==> config.mk <==
export PLATFORM = ihp-sg13g2
export DESIGN_NAME = psec6_readout_serializer
export DESIGN_NICKNAME = d
export VERILOG_FILES = /design/src/rtl/psec6_readout_pkg.sv /design/src/rtl/psec6_piso_shift.sv /design/src/rtl/psec6_readout_serializer.sv
export SDC_FILE = /design/constraint.sdc
export NUM_CORES = 1
export LEC_CHECK = 0
export BUFFER_PORTS_ARGS = -buffer_cell sg13g2_buf_1
export CORE_MARGIN = 24
export CORE_UTILIZATION = 30
export CTS_BUF_LIST = sg13g2_buf_8
export CTS_CLUSTER_SIZE = 4
export DETAILED_ROUTE_END_ITERATION = 16
export HOLD_SLACK_MARGIN = 0.12
export SLEW_MARGIN = 5
export SYNTH_ARGS = -nofsm -noshare
export SYNTH_HDL_FRONTEND = slang
export SYNTH_SLANG_ARGS = --single-unit
==> constraint.sdc <==
create_clock -name spi_clk_i -period 2.5 [get_ports spi_clk_i]
set_input_delay 0.25 -clock spi_clk_i [delete_from_list [all_inputs] [get_ports spi_clk_i]]
set_output_delay 0.25 -clock spi_clk_i [all_outputs]
set_load 0.005 [all_outputs]
==> src/rtl/psec6_readout_pkg.sv <==
// ============================================================================
// Module  : psec6_readout_pkg
// Brief   : Shared types and constants for the PSEC6 readout serializer.
// Revision: 1.0 - initial release
// ============================================================================
`default_nettype none

package psec6_readout_pkg;

    localparam logic [6:0] CH_BASE = 7'd16;

    typedef enum logic {
        IDLE  = 1'b0,
        SHIFT = 1'b1
    } rd_state_t;

    typedef enum logic {
        SRC_REG = 1'b0,
        SRC_CH  = 1'b1
    } src_sel_t;

endpackage

`default_nettype wire

==> src/rtl/psec6_piso_shift.sv <==
// ============================================================================
// Module  : psec6_piso_shift
// Brief   : Parallel-load, MSB-first shift register with down-counter and
//           last-bit flag. PSEC6_READOUT_PARITY_EN appends an even-parity bit.
// Revision: 1.0 - initial release
// ============================================================================
`default_nettype none

module psec6_piso_shift #(
    parameter int WIDTH = 8
) (
    input  logic             clk_i,
    input  logic             rst_i,
    input  logic             clr_i,
    input  logic             load_i,
    input  logic             shift_i,
    input  logic [WIDTH-1:0] data_i,
    output logic             msb_o,
    output logic             last_o
);

    localparam int CNT_W = $clog2(WIDTH + 1);

`ifdef PSEC6_READOUT_PARITY_EN
    localparam int SR_W     = WIDTH + 1;
    localparam int CNT_INIT = WIDTH;
    logic [SR_W-1:0] w_load_word;
    assign w_load_word = {data_i, ^data_i};
`else
    localparam int SR_W     = WIDTH;
    localparam int CNT_INIT = WIDTH - 1;
    logic [SR_W-1:0] w_load_word;
    assign w_load_word = data_i;
`endif

    logic [SR_W-1:0]  shift_q;
    logic [CNT_W-1:0] cnt_q;

    always_ff @(posedge clk_i or posedge rst_i) begin
        if (rst_i) begin
            shift_q <= '0;
            cnt_q   <= '0;
        end else if (clr_i) begin
            // Abort keeps the shifter contents; only the position is dropped.
            cnt_q   <= '0;
        end else if (load_i) begin
            shift_q <= w_load_word;
            cnt_q   <= CNT_W'(CNT_INIT);
        end else if (shift_i) begin
            shift_q <= {shift_q[SR_W-2:0], 1'b0};
            cnt_q   <= cnt_q - 1'b1;
        end
    end

    assign msb_o  = shift_q[SR_W-1];
    assign last_o = (cnt_q == '0);

endmodule

`default_nettype wire

==> src/rtl/psec6_readout_serializer.sv <==
// ============================================================================
// Module  : psec6_readout_serializer
// Brief   : Channel-word / register readout onto poci with auto-advancing
//           burst reads. Option macro: PSEC6_READOUT_PARITY_EN.
// Revision: 1.0 - initial release
// ============================================================================
`default_nettype none

module psec6_readout_serializer
    import psec6_readout_pkg::*;
#(
    parameter int NUM_CH = 8,
    parameter int WORD_W = 8
) (
    input  logic                     spi_clk_i,
    input  logic                     rst_i,
    input  logic                     cs_i,
    input  logic [6:0]               addr_i,
    input  logic                     addr_valid_i,
    input  logic                     poci_spi_i,
    input  logic [NUM_CH*WORD_W-1:0] ch_data_i,
    output logic                     poci_o,
    output logic [NUM_CH-1:0]        rd_ack_o,
    output logic                     busy_o
);

    localparam int CH_W = (NUM_CH > 1) ? $clog2(NUM_CH) : 1;

    rd_state_t       state_q, state_d;
    src_sel_t        src_q, src_d;
    logic [CH_W-1:0] ch_ptr_q, ch_ptr_d;

    logic              w_is_ch;
    logic [CH_W-1:0]   w_addr_ch;
    logic [CH_W-1:0]   w_ch_next;
    logic [CH_W-1:0]   w_load_idx;
    logic [WORD_W-1:0] w_load_data;
    logic              w_last;
    logic              w_msb;
    logic              w_load;
    logic              w_shift;

    assign w_is_ch   = ({1'b0, addr_i} >= {1'b0, CH_BASE}) &&
                       ({1'b0, addr_i} <  ({1'b0, CH_BASE} + 8'(NUM_CH)));
    assign w_addr_ch = CH_W'(addr_i - CH_BASE);
    assign w_ch_next = (ch_ptr_q == CH_W'(NUM_CH - 1)) ? '0 : ch_ptr_q + 1'b1;

    // One mux serves both the initial load and the burst reload.
    assign w_load_idx  = (state_q == IDLE) ? w_addr_ch : w_ch_next;
    assign w_load_data = ch_data_i[w_load_idx*WORD_W +: WORD_W];

    assign w_load  = !cs_i && (((state_q == IDLE) && addr_valid_i && w_is_ch) ||
                               ((state_q == SHIFT) && w_last));
    assign w_shift = !cs_i && (state_q == SHIFT) && !w_last;

    psec6_piso_shift #(
        .WIDTH (WORD_W)
    ) u_piso (
        .clk_i   (spi_clk_i),
        .rst_i   (rst_i),
        .clr_i   (cs_i),
        .load_i  (w_load),
        .shift_i (w_shift),
        .data_i  (w_load_data),
        .msb_o   (w_msb),
        .last_o  (w_last)
    );

    always_comb begin
        state_d  = state_q;
        src_d    = src_q;
        ch_ptr_d = ch_ptr_q;
        if (cs_i) begin
            state_d = IDLE;
            src_d   = SRC_REG;
        end else begin
            case (state_q)
                IDLE: begin
                    if (addr_valid_i) begin
                        if (w_is_ch) begin
                            state_d  = SHIFT;
                            src_d    = SRC_CH;
                            ch_ptr_d = w_addr_ch;
                        end else begin
                            src_d    = SRC_REG;
                        end
                    end
                end
                SHIFT: begin
                    if (w_last) begin
                        ch_ptr_d = w_ch_next;
                    end
                end
                default: state_d = IDLE;
            endcase
        end
    end

    always_ff @(posedge spi_clk_i or posedge rst_i) begin
        if (rst_i) begin
            state_q  <= IDLE;
            src_q    <= SRC_REG;
            ch_ptr_q <= '0;
        end else begin
            state_q  <= state_d;
            src_q    <= src_d;
            ch_ptr_q <= ch_ptr_d;
        end
    end

    always_comb begin
        rd_ack_o = '0;
        if ((state_q == SHIFT) && w_last && !cs_i) begin
            rd_ack_o[ch_ptr_q] = 1'b1;
        end
    end

    assign busy_o = (state_q == SHIFT);
    assign poci_o = (src_q == SRC_CH) ? w_msb : poci_spi_i;

endmodule

`default_nettype wire

==> flow_summary.json, run 1 <==
{
  "fill_cells": 500,
  "synth_most_common_cell": "dfrbpq_1",
  "synth_mux_area_share_pct": 28.1,
  "grt_usage_pct": 4.87,
  "syn-cell-area_um2": 2430,
  "ys.warnings.count": 1,
  "hold_ws_ns": 0.278,
  "p_clk_share_pct": 25.9,
  "dp_hpwl_um": 5820,
  "first_iter_violations": 66,
  "die_w_um": 138,
  "io_buffers": 85,
  "cts_setup_buffers": 0,
  "drcViolationCount": 0,
  "ioPinCount": 86,
  "status": "finished clean",
  "start_util_pct": 31.1,
  "worst_pin_slew_ns": 0.557,
  "ys.flop_type": "dfrbpq_1",
  "synthCells": 125,
  "setup_viol": 0,
  "synth_top_area_cell": "dfrbpq_1",
  "cp-start-kind": "register",
  "drt-pass1-iter-count": 4,
  "synth_fp_nets": 201,
  "overflow": 0,
  "cts-root-buf": "buf_8",
  "vias": 1268,
  "clk_pin_slew_ns": 0.02,
  "seq_area_frac_synth_pct": 34.3,
  "cp.required_ns": 2.51,
  "grt_pass1_wl_um": 10100,
  "diodes": 0,
  "cap_violations": 0,
  "ys_top_cells_by_area": "dfrbpq_1 34%, mux4_1 25%, a22oi_1 6.7%, o21ai_1 4.5%, nor2_1 3.3%",
  "area_growth_pct": 28.3,
  "die_area_um2": 19000,
  "cts_buffers": 5,
  "die_height_um": 138,
  "cts.sinks": 17,
  "fp-row-count": 23,
  "wire_per_inst_um": 30.5,
  "grt_pass1_vias": 1467,
  "arrival_ns": 1.58,
  "cp_max_fo": 8,
  "hold_buffers": 0,
  "synth_seq_cells": 17,
  "gp_congestion": 0.587,
  "synth_comb_area_leader": "multiplexers",
  "cts_max_level": 2,
  "hold_viol": 0,
  "clock_skew_ns": 0.00131,
  "clock.fmax_ghz": 0.636,
  "taps": 0,
  "cp-end-kind": "register",
  "fin_util_pct": 39.9,
  "design.core.area_um2": 7800,
  "grt_antenna_before_repair": 0,
  "synth_top_area_share_pct": 34.3,
  "tns_ns": 0,
  "cellLeakagePower_nw": 308,
  "clock_latency_ns": 0.14,
  "combPwrFrac_pct": 18.8,
  "synth.avg_cell_area_um2": 19.4,
  "cts_tree": "built",
  "routed_via_density": 5.79,
  "rsz0062_at_grt": "no",
  "synth_compound_area_share_pct": 13.1,
  "antenna_left": 0,
  "fin_crit_sh_pct": 62.9,
  "yosysUniqueCellTypes": 28,
  "netSwitchingFraction_pct": 19.8,
  "layout_min_cycle_time_ns": 1.57,
  "power.density_nw_per_um2": 281,
  "grt_max_degree": 9,
  "drt_wl_total_um": 6680,
  "post_cts_resized": 0,
  "p_seq_share_pct": 55.3,
  "p_int_w": 0.000702,
  "peakVddDrop_uv": 3110,
  "relSlewSlack_pct": 77.8,
  "synth_commonest_cells": "17 x dfrbpq_1, 16 x mux4_1, 15 x a22oi_1, 12 x o21ai_1, 11 x nor2_1",
  "synth_xor_area_share_pct": 2.99,
  "synth-simple-area-share_pct": 12.7,
  "fanout_violations": 0,
  "drive_gt1_share_pct": 4.57,
  "worstSetupPathType": "reg -> reg",
  "fin_nets": 294,
  "cts.path.max_buffers": 2,
  "hp-class": "reg -> reg",
  "slew_viol_final": 0,
  "p_switching_w": 0.000173
}
## state kept, by name, indices dropped and copies added (netlist names)
name / count
busy_o: 1
ch_ptr_q: 3
src_q: 1
u_piso.cnt_q: 4
u_piso.shift_q: 8
## path summary, 6_finish.rpt
path	startpoint	end	slack, ns	cells past startpoint
max reg2reg	busy_o	u_piso.shift_q[0]	0.93	8
min	u_piso.cnt_q[3]	u_piso.cnt_q[3]	0.28	2
min reg2reg	u_piso.cnt_q[3]	u_piso.cnt_q[3]	0.28	2
max	busy_o	u_piso.shift_q[0]	0.93	8
max in group asynchronous	rst_i	u_piso.shift_q[3]	1.79	3
min in group asynchronous	rst_i	u_piso.cnt_q[0]	0.43	2
## power groups by stage
stage                     sequential (W)  clock (W)  combinational [W]
final                           0.000484   0.000227           0.000165
after detailed placement        0.000486          0           0.000166
after global placement          0.000487          0           0.000165
after CTS                       0.000484   0.000229           0.000166
after global routing            0.000490   0.000239           0.000183
after floorplan                 0.000478          0           0.000122
## metal layers
metal / wire length (um) / global-route usage (%) / vias to the layer above / share of wire, %
Metal5: 0 / 0 / - / 0
Metal4: 22 / 0 / 0 / 0.33
Metal3: 3230 / 8.47 / 12 / 48
Metal2: 3430 / 11.3 / 561 / 51
Metal1: - / - / 695 / -
## per-stage QoR
step / worst slack, ns / std cells / cell area [um2] / power [W]
global placement: 0.973 / 211 / 2980 / 0.000651
finish: 0.928 / 219 / 3110 / 0.000875
global route: 0.785 / 219 / 3110 / 0.000913
floorplan: 1.36 / 125 / 2430 / 0.000599
CTS: 0.914 / 219 / 3110 / 0.000880
detailed placement: 0.918 / 211 / 2980 / 0.000652
## critical path, cell delays in order, from the launching register on
cell and delay [ns]:
dfrbpq_1 0.24, buf_1 0.15, nor2b_2 0.10, nand4_1 0.15, buf_1 0.18, a221oi_1 0.21, buf_1 0.21, a22oi_1 0.12
o21ai_1 0.07
## cells in the final DEF, fill, tap and decap left out, types with 3 or more instances in the layout
cell type / count
inv_1: 11
xnor2_1: 4
nand2b_1: 3
a22oi_1: 15
buf_8: 6
nor2b_1: 3
mux2_1: 4
o21ai_1: 12
buf_1: 94
nor2_1: 11
mux4_1: 16
nand2_1: 5
dfrbpq_1: 17
## logic make-up (layout without fill, tap and decap cells)
logic type / Yosys count / count (layout)
AND/OR/NAND/NOR: 34 / 34
XOR/XNOR: 5 / 5
AO/OA/AOI/OAI: 31 / 31
buffers and inverters: 18 / 112
flip-flops: 17 / 17
multiplexers: 20 / 20
## cell type report
class,instances,area [um2],area share (%)
Inverter,8,43.5,1.40
Sequential cell,17,833,26.7
Multi-Input combinational cell,90,1380,44.4
Clock buffer,5,118,3.79
Timing Repair Buffer,96,720,23.1
Clock inverter,3,16.3,0.524
Note: power is estimated with default switching activity, not from simulation.
==> run 2: changes to the inputs <==
--- a/config.mk
+++ b/config.mk
@@ -5,6 +5,7 @@
 export SDC_FILE = /design/constraint.sdc
 export NUM_CORES = 1
 export LEC_CHECK = 0
+export ABC_AREA = 1
 export BUFFER_PORTS_ARGS = -buffer_cell sg13g2_buf_1
 export CORE_MARGIN = 24
 export CORE_UTILIZATION = 30
==> constraint.sdc (replaced) <==
create_clock -name spi_clk_i -period 1.27 [get_ports spi_clk_i]
set_input_delay 0.127 -clock spi_clk_i [delete_from_list [all_inputs] [get_ports spi_clk_i]]
set_output_delay 0.127 -clock spi_clk_i [all_outputs]
set_load 0.005 [all_outputs]
==> flow_summary.json, run 2 <==
{
  "cts.sinks": 17,
  "worstSetupEndpoint": "rd_ack_o[6]",
  "cp_max_fo": 8,
  "clock_latency_ns": 0.14,
  "clock_skew_ns": 0.00110,
  "synth.avg_cell_area_um2": 10.9,
  "path_cells": "buf_2, nand4_1, buf_1, inv_1, nand2_1, nor3_1, buf_1",
  "fin_crit_sh_pct": 96.7,
  "design.core.area_um2": 10100,
  "multi_input_area_um2": 1990,
  "drt_wl_total_um": 8950,
  "cts_buffers": 5,
  "area_growth_pct": 35.3,
  "cpMostUsedCell": "buf_1",
  "ys_top_cells_by_area": "dfrbpq_1 26%, nand2_1 15%, nand3_1 13%, nand2b_1 9.9%, inv_1 6.0%",
  "worstSetupPathType": "reg -> out",
  "cts_max_level": 2,
  "seq_area_frac_synth_pct": 26.0,
  "setup_viol": 0,
  "grt_antenna_before_repair": 0,
  "grt_usage_pct": 5.17,
  "hold_depth": 3,
  "slowest_delay_ns": 0.24,
  "slowest_stage": "dfrbpq_2",
  "antenna_left": 0,
  "slew_viol_final": 0,
  "peakVddDrop_uv": 5870,
  "fanout_violations": 0,
  "layout_min_cycle_time_ns": 1.23,
  "ys.flop_type": "dfrbpq_1",
  "diodes": 0,
  "drt-pass1-iter-count": 4,
  "vias": 2177,
  "status": "finished clean",
  "overflow": 0,
  "top_regs": "u_piso.shift_q: 8 flops, u_piso.cnt_q: 4 flops, ch_ptr_q: 3 flops",
  "first_iter_violations": 109,
  "gp_congestion": 0.556,
  "hold_viol": 0,
  "worst_pin_slew_ns": 0.177,
  "grt_pass1_vias": 2267,
  "final_common_cell": "buf_1",
  "worst-path-buf-inv": 4,
  "ioPinCount": 86,
  "cts-root-buf": "buf_8",
  "cp-start-kind": "register",
  "ys.warnings.count": 1,
  "synthCells": 294,
  "synth_commonest_cells": "66 x nand2_1, 45 x nand3_1, 35 x inv_1, 35 x nand2b_1, 17 x dfrbpq_1",
  "hold_ws_ns": 0.243,
  "relSlewSlack_pct": 93.0,
  "rsz0062_at_grt": "yes",
  "placed_area_um2": 4000,
  "grt_max_degree": 9,
  "die_area_um2": 22900,
  "synth_most_common_cell": "nand2_1",
  "regToRegSetupSlack_ns": 0.06,
  "r2r_start": "busy_o",
  "wire_per_inst_um": 21.2,
  "drive_gt1_share_pct": 12.3,
  "io_buffers": 85,
  "fill_cells": 688,
  "cap_violations": 0,
  "syn-cell-area_um2": 3200,
  "cp.required_ns": 1.14,
  "yosysUniqueCellTypes": 25,
  "synth_top_area_share_pct": 26.0,
  "routed_via_density": 5.16,
  "start_util_pct": 31.5,
  "fp-row-count": 26,
  "rr_endpoint": "u_piso.shift_q[5]",
  "cp.depth": 7,
  "arrival_ns": 1.10,
  "synth_seq_cells": 17,
  "taps": 0,
  "drcViolationCount": 0,
  "cts_tree": "built",
  "dp_hpwl_um": 7640,
  "clk_pin_slew_ns": 0.02,
  "cp-end-kind": "primary output",
  "die_height_um": 151,
  "hp-class": "in -> reg",
  "synth_fp_nets": 370,
  "synth_top_area_cell": "dfrbpq_1",
  "ff2ff_path_depth": 10,
  "top_register": "u_piso.shift_q",
  "grt_pass1_wl_um": 13600,
  "power.density_nw_per_um2": 438,
  "die_w_um": 151,
  "crit_family": "buffers and inverters",
  "largest_reg_flops": 8,
  "stdcell_area_um2": 4330,
  "mostFrequentLayoutCells": "115 x buf_1, 64 x nand2_1, 45 x nand3_1",
  "regArea_um2": 838,
  "clock.fmax_ghz": 0.815,
  "cp-startpoint": "busy_o",
  "cts.path.max_buffers": 2,
  "fin_nets": 497,
  "cellLeakagePower_nw": 378
}
==> run 2: report_power, final <==
part	switching, W	internal [W]
combinational	0.000243	0.000274
clock	0.000152	0.000296
sequential	0.0000486	0.000882
total	0.000444	0.00145
==> run 2: timing repair <==
| item | CTS | global route |
|---|---|---|
| setup buffers | 0 | 14 |
| gates resized for setup | 3 | 19 |
| hold buffers | 0 | 0 |
| endpoints found under the setup margin | 15 | 15 |
| endpoints found under the hold margin | 0 | 0 |
| pin swaps | 1 | 4 |
==> run 2: logic make-up after synthesis <==
group | synth area share (%)
xor gates and xnor gates | 0.454
and+or+nand+nor | 53.7
buffers and inverters | 12.3
DFF | 26.0
AOI/OAI and AO/OA | 7.49
==> run 2: routing by layer <==
layer	vias up	GRT usage, %	routed length [um]	part of all wire (%)
Metal1	1198	-	-	-
Metal2	943	13.2	4870	54
Metal3	36	8.04	3900	44
Metal4	0	0	183	2.0
Metal5	-	0	0	0
==> run 2: tightest hold or removal path, stage by stage <==
cell and delay [ns]:
buf_1 0.07, a21o_1 0.09, o21ai_1 0.06
==> run 2: how the worst min path moves through the flow <==
stage | endpoint | startpoint
detailed placement | u_piso.shift_q[0] | u_piso.shift_q[0]
global route | src_q | cs_i
finish | src_q | cs_i
floorplan | src_q | cs_i
global placement | u_piso.cnt_q[3] | u_piso.cnt_q[3]
CTS | src_q | addr_i[5]
==> run 2: cell type report <==
| class | instances | share of cell area, % |
|---|---|---|
| clock buffers | 5 | 2.73 |
| clock inverters | 3 | 0.377 |
| inverters | 39 | 5.28 |
| multi-input cells | 223 | 46.0 |
| flip-flops and latches | 17 | 19.4 |
| repair buffers | 135 | 26.2 |
==> run 2: through the flow <==
stage	total power, W	std cells	utilization (%)	TNS [ns]	worst slack (ns)
after global routing	0.00200	422	42.7	-0.278	-0.0410
after floorplan	0.00124	294	-	0	0.181
after CTS	0.00185	408	40.9	0	0.00923
after global placement	0.00138	400	39.5	-0.0320	-0.0320
final	0.00190	422	42.7	0	0.0425
after detailed placement	0.00139	400	39.5	-0.240	-0.0829
==> run 3: changes to the inputs <==
--- a/config.mk
+++ b/config.mk
@@ -13,7 +13,9 @@
 export CTS_CLUSTER_SIZE = 4
 export DETAILED_ROUTE_END_ITERATION = 16
 export HOLD_SLACK_MARGIN = 0.12
+export SETUP_SLACK_MARGIN = 0.2
 export SLEW_MARGIN = 5
 export SYNTH_ARGS = -nofsm -noshare
 export SYNTH_HDL_FRONTEND = slang
+export SYNTH_HIERARCHICAL = 1
 export SYNTH_SLANG_ARGS = --single-unit
==> flow_summary.json, run 3 <==
{
  "status": "finished clean",
  "cts.sinks": 17,
  "worst_pin_slew_ns": 0.231,
  "synth_mux_area_share_pct": 0.514,
  "fanout_violations": 0,
  "mostFrequentLayoutCells": "123 x buf_1, 66 x nand2_1, 64 x nand3_1",
  "clock.fmax_ghz": 0.795,
  "antenna_left": 0,
  "synthCells": 320,
  "grt_pass1_vias": 2480,
  "gp_congestion": 0.535,
  "arrival_ns": 1.27,
  "wire_per_inst_um": 20.1,
  "rsz0062_at_grt": "yes",
  "fin_util_pct": 44.0,
  "die_area_um2": 24500,
  "area_growth_pct": 43.1,
  "clock_skew_ns": 0.00228,
  "cp-start-kind": "register",
  "drive_gt1_share_pct": 20.7,
  "worstSetupPathType": "reg -> reg",
  "design.core.area_um2": 11500,
  "die_height_um": 157,
  "seq_area_frac_synth_pct": 23.6,
  "synth_seq_cells": 17,
  "rr_endpoint": "ch_ptr_q[2]",
  "dp_hpwl_um": 7870,
  "synth_most_common_cell": "nand2_1",
  "clock_latency_ns": 0.14,
  "cap_violations": 0,
  "taps": 0,
  "cp-end-kind": "register",
  "first_iter_violations": 115,
  "synth_commonest_cells": "68 x nand2_1, 64 x nand3_1, 53 x inv_1, 23 x o21ai_1, 20 x nand2b_2",
  "start_util_pct": 30.8,
  "layout_min_cycle_time_ns": 1.26,
  "regToRegSetupSlack_ns": 0.01,
  "tns_ns": 0,
  "fin_crit_sh_pct": 99.1,
  "slew_viol_final": 0,
  "io_buffers": 85,
  "grt_antenna_before_repair": 0,
  "regArea_um2": 838,
  "worstHoldEndpoint": "src_q",
  "r2r_start": "ch_ptr_q[1]",
  "synth_xor_area_share_pct": 0.411,
  "syn-cell-area_um2": 3530,
  "routed_via_density": 4.89,
  "grt_usage_pct": 5.29,
  "vias": 2313,
  "wl_metal2_um": 4960,
  "grt_util_metal3_pct": 8.67,
  "cts_max_level": 2,
  "diodes": 0,
  "ys.flop_type": "dfrbpq_1",
  "cts_tree": "built",
  "synth.avg_cell_area_um2": 11.0,
  "ys.warnings.count": 4,
  "cp_max_fo": 3,
  "yosysUniqueCellTypes": 22,
  "fill_cells": 758,
  "synth_fp_nets": 396,
  "use_metal2_pct": 13.0,
  "power.density_nw_per_um2": 394,
  "drt-pass1-iter-count": 4,
  "drcViolationCount": 0,
  "synth_top_area_cell": "dfrbpq_1",
  "drt_wl_total_um": 9500,
  "fin_nets": 548,
  "relSlewSlack_pct": 90.8,
  "ioPinCount": 86,
  "cp.required_ns": 1.28,
  "grtUsagemetal4_pct": 0,
  "hp-class": "in -> reg",
  "hp-start": "addr_i[5]",
  "ys_top_cells_by_area": "dfrbpq_1 24%, nand3_1 16%, nand2_1 14%, nand2b_2 8.2%, inv_1 8.2%",
  "hold_buffers": 0,
  "synth_top_area_share_pct": 23.6,
  "cts-root-buf": "buf_8",
  "largest_reg_flops": 8,
  "clk_pin_slew_ns": 0.02,
  "peakVddDrop_uv": 4040,
  "setup_viol": 0,
  "synth-simple-area-share_pct": 51.0,
  "top_register": "u_piso/shift_q",
  "hold_depth": 4,
  "cts.path.max_buffers": 2,
  "cellLeakagePower_nw": 427,
  "synth_comb_area_leader": "simple AND/OR/NAND/NOR gates",
  "overflow": 0,
  "hold_viol": 0,
  "die_w_um": 157,
  "wl_metal3_um": 4420,
  "grt-busiest-layer": "Metal2",
  "top_regs": "u_piso/shift_q: 8 flops, u_piso/cnt_q: 4 flops, ch_ptr_q: 3 flops",
  "hold_ws_ns": 0.208,
  "fp-row-count": 28,
  "final_common_cell": "buf_1",
  "ff2ff_path_depth": 12,
  "grt_max_degree": 9,
  "grt_pass1_wl_um": 14800,
  "route.metal4.wl_um": 121,
  "multi_input_area_um2": 2140,
  "cts_buffers": 5,
  "synth_compound_area_share_pct": 7.40
}
[run 3: worst max-delay path by stage]
stage | startpoint | endpoint | slack [ns] | cells past startpoint
final | ch_ptr_q[1] | ch_ptr_q[2] | 0.01 | 12
after global routing | ch_ptr_q[1] | ch_ptr_q[2] | -0.13 | 12
after CTS | ch_ptr_q[0] | u_piso/shift_q[4] | 0.01 | 15
after detailed placement | busy_o | u_piso/shift_q[7] | -0.06 | 10
after global placement | busy_o | u_piso/shift_q[3] | -0.06 | 12
after floorplan | ch_ptr_q[0] | u_piso/shift_q[4] | 0.11 | 14
[run 3: final cells by class]
type	instances	area share, %
inverters	60	7.07
flip-flops and latches	17	16.6
repair buffers	162	31.5
clock inverters	3	0.323
multi-input cells	226	42.2
clock buffers	5	2.33
[run 3: metal layers]
layer / vias to the layer above / share of wire, %
Metal3: 33 / 47
Metal2: 962 / 52
Metal5: - / 0
Metal4: 0 / 1.3
Metal1: 1318 / -
[run 3: kinds of logic (layout without fill, tap and decap cells)]
kind of cell,after synthesis,after routing
flip-flops,17,17
AND/OR/NAND/NOR,196,196
buffers and inverters,77,230
XOR/XNOR,1,1
AO/OA/AOI/OAI,28,28
multiplexers,1,1
[run 3: power breakdown]
group          switching [W]  total [W]  internal (W)
clock               0.000147   0.000444      0.000296
combinational       0.000296   0.000614      0.000318
sequential         0.0000422   0.000933      0.000891
total               0.000485    0.00199       0.00150
[run 3: repair_timing]
action                                 CTS  global route
pin swaps                               14             5
gates resized for setup                 28            14
endpoints found under the hold margin    0             0
setup buffers                           24             1
setup endpoints to repair               20            21
[run 3: critical path, stage by stage, from the launching register on]
cell      delay [ns]
dfrbpq_2        0.21
nand2_2         0.06
buf_1           0.10
xnor2_1         0.07
inv_1           0.04
o21ai_1         0.13
inv_1           0.11
buf_1           0.09
buf_1           0.06
buf_1           0.06
buf_1           0.06
buf_1           0.06
o21ai_1         0.07
[run 3: metrics by stage]
stage	cell area [um2]	setup slack (ns)	power, W	cells
6_report	5060	0.0120	0.00199	473
4_1_cts	4990	0.0149	0.00199	472
5_1_grt	5060	-0.126	0.00210	473
3_3_place_gp	4440	-0.0558	0.00146	440
2_1_floorplan	3540	0.111	0.00128	320
3_5_place_dp	4440	-0.0573	0.00147	440
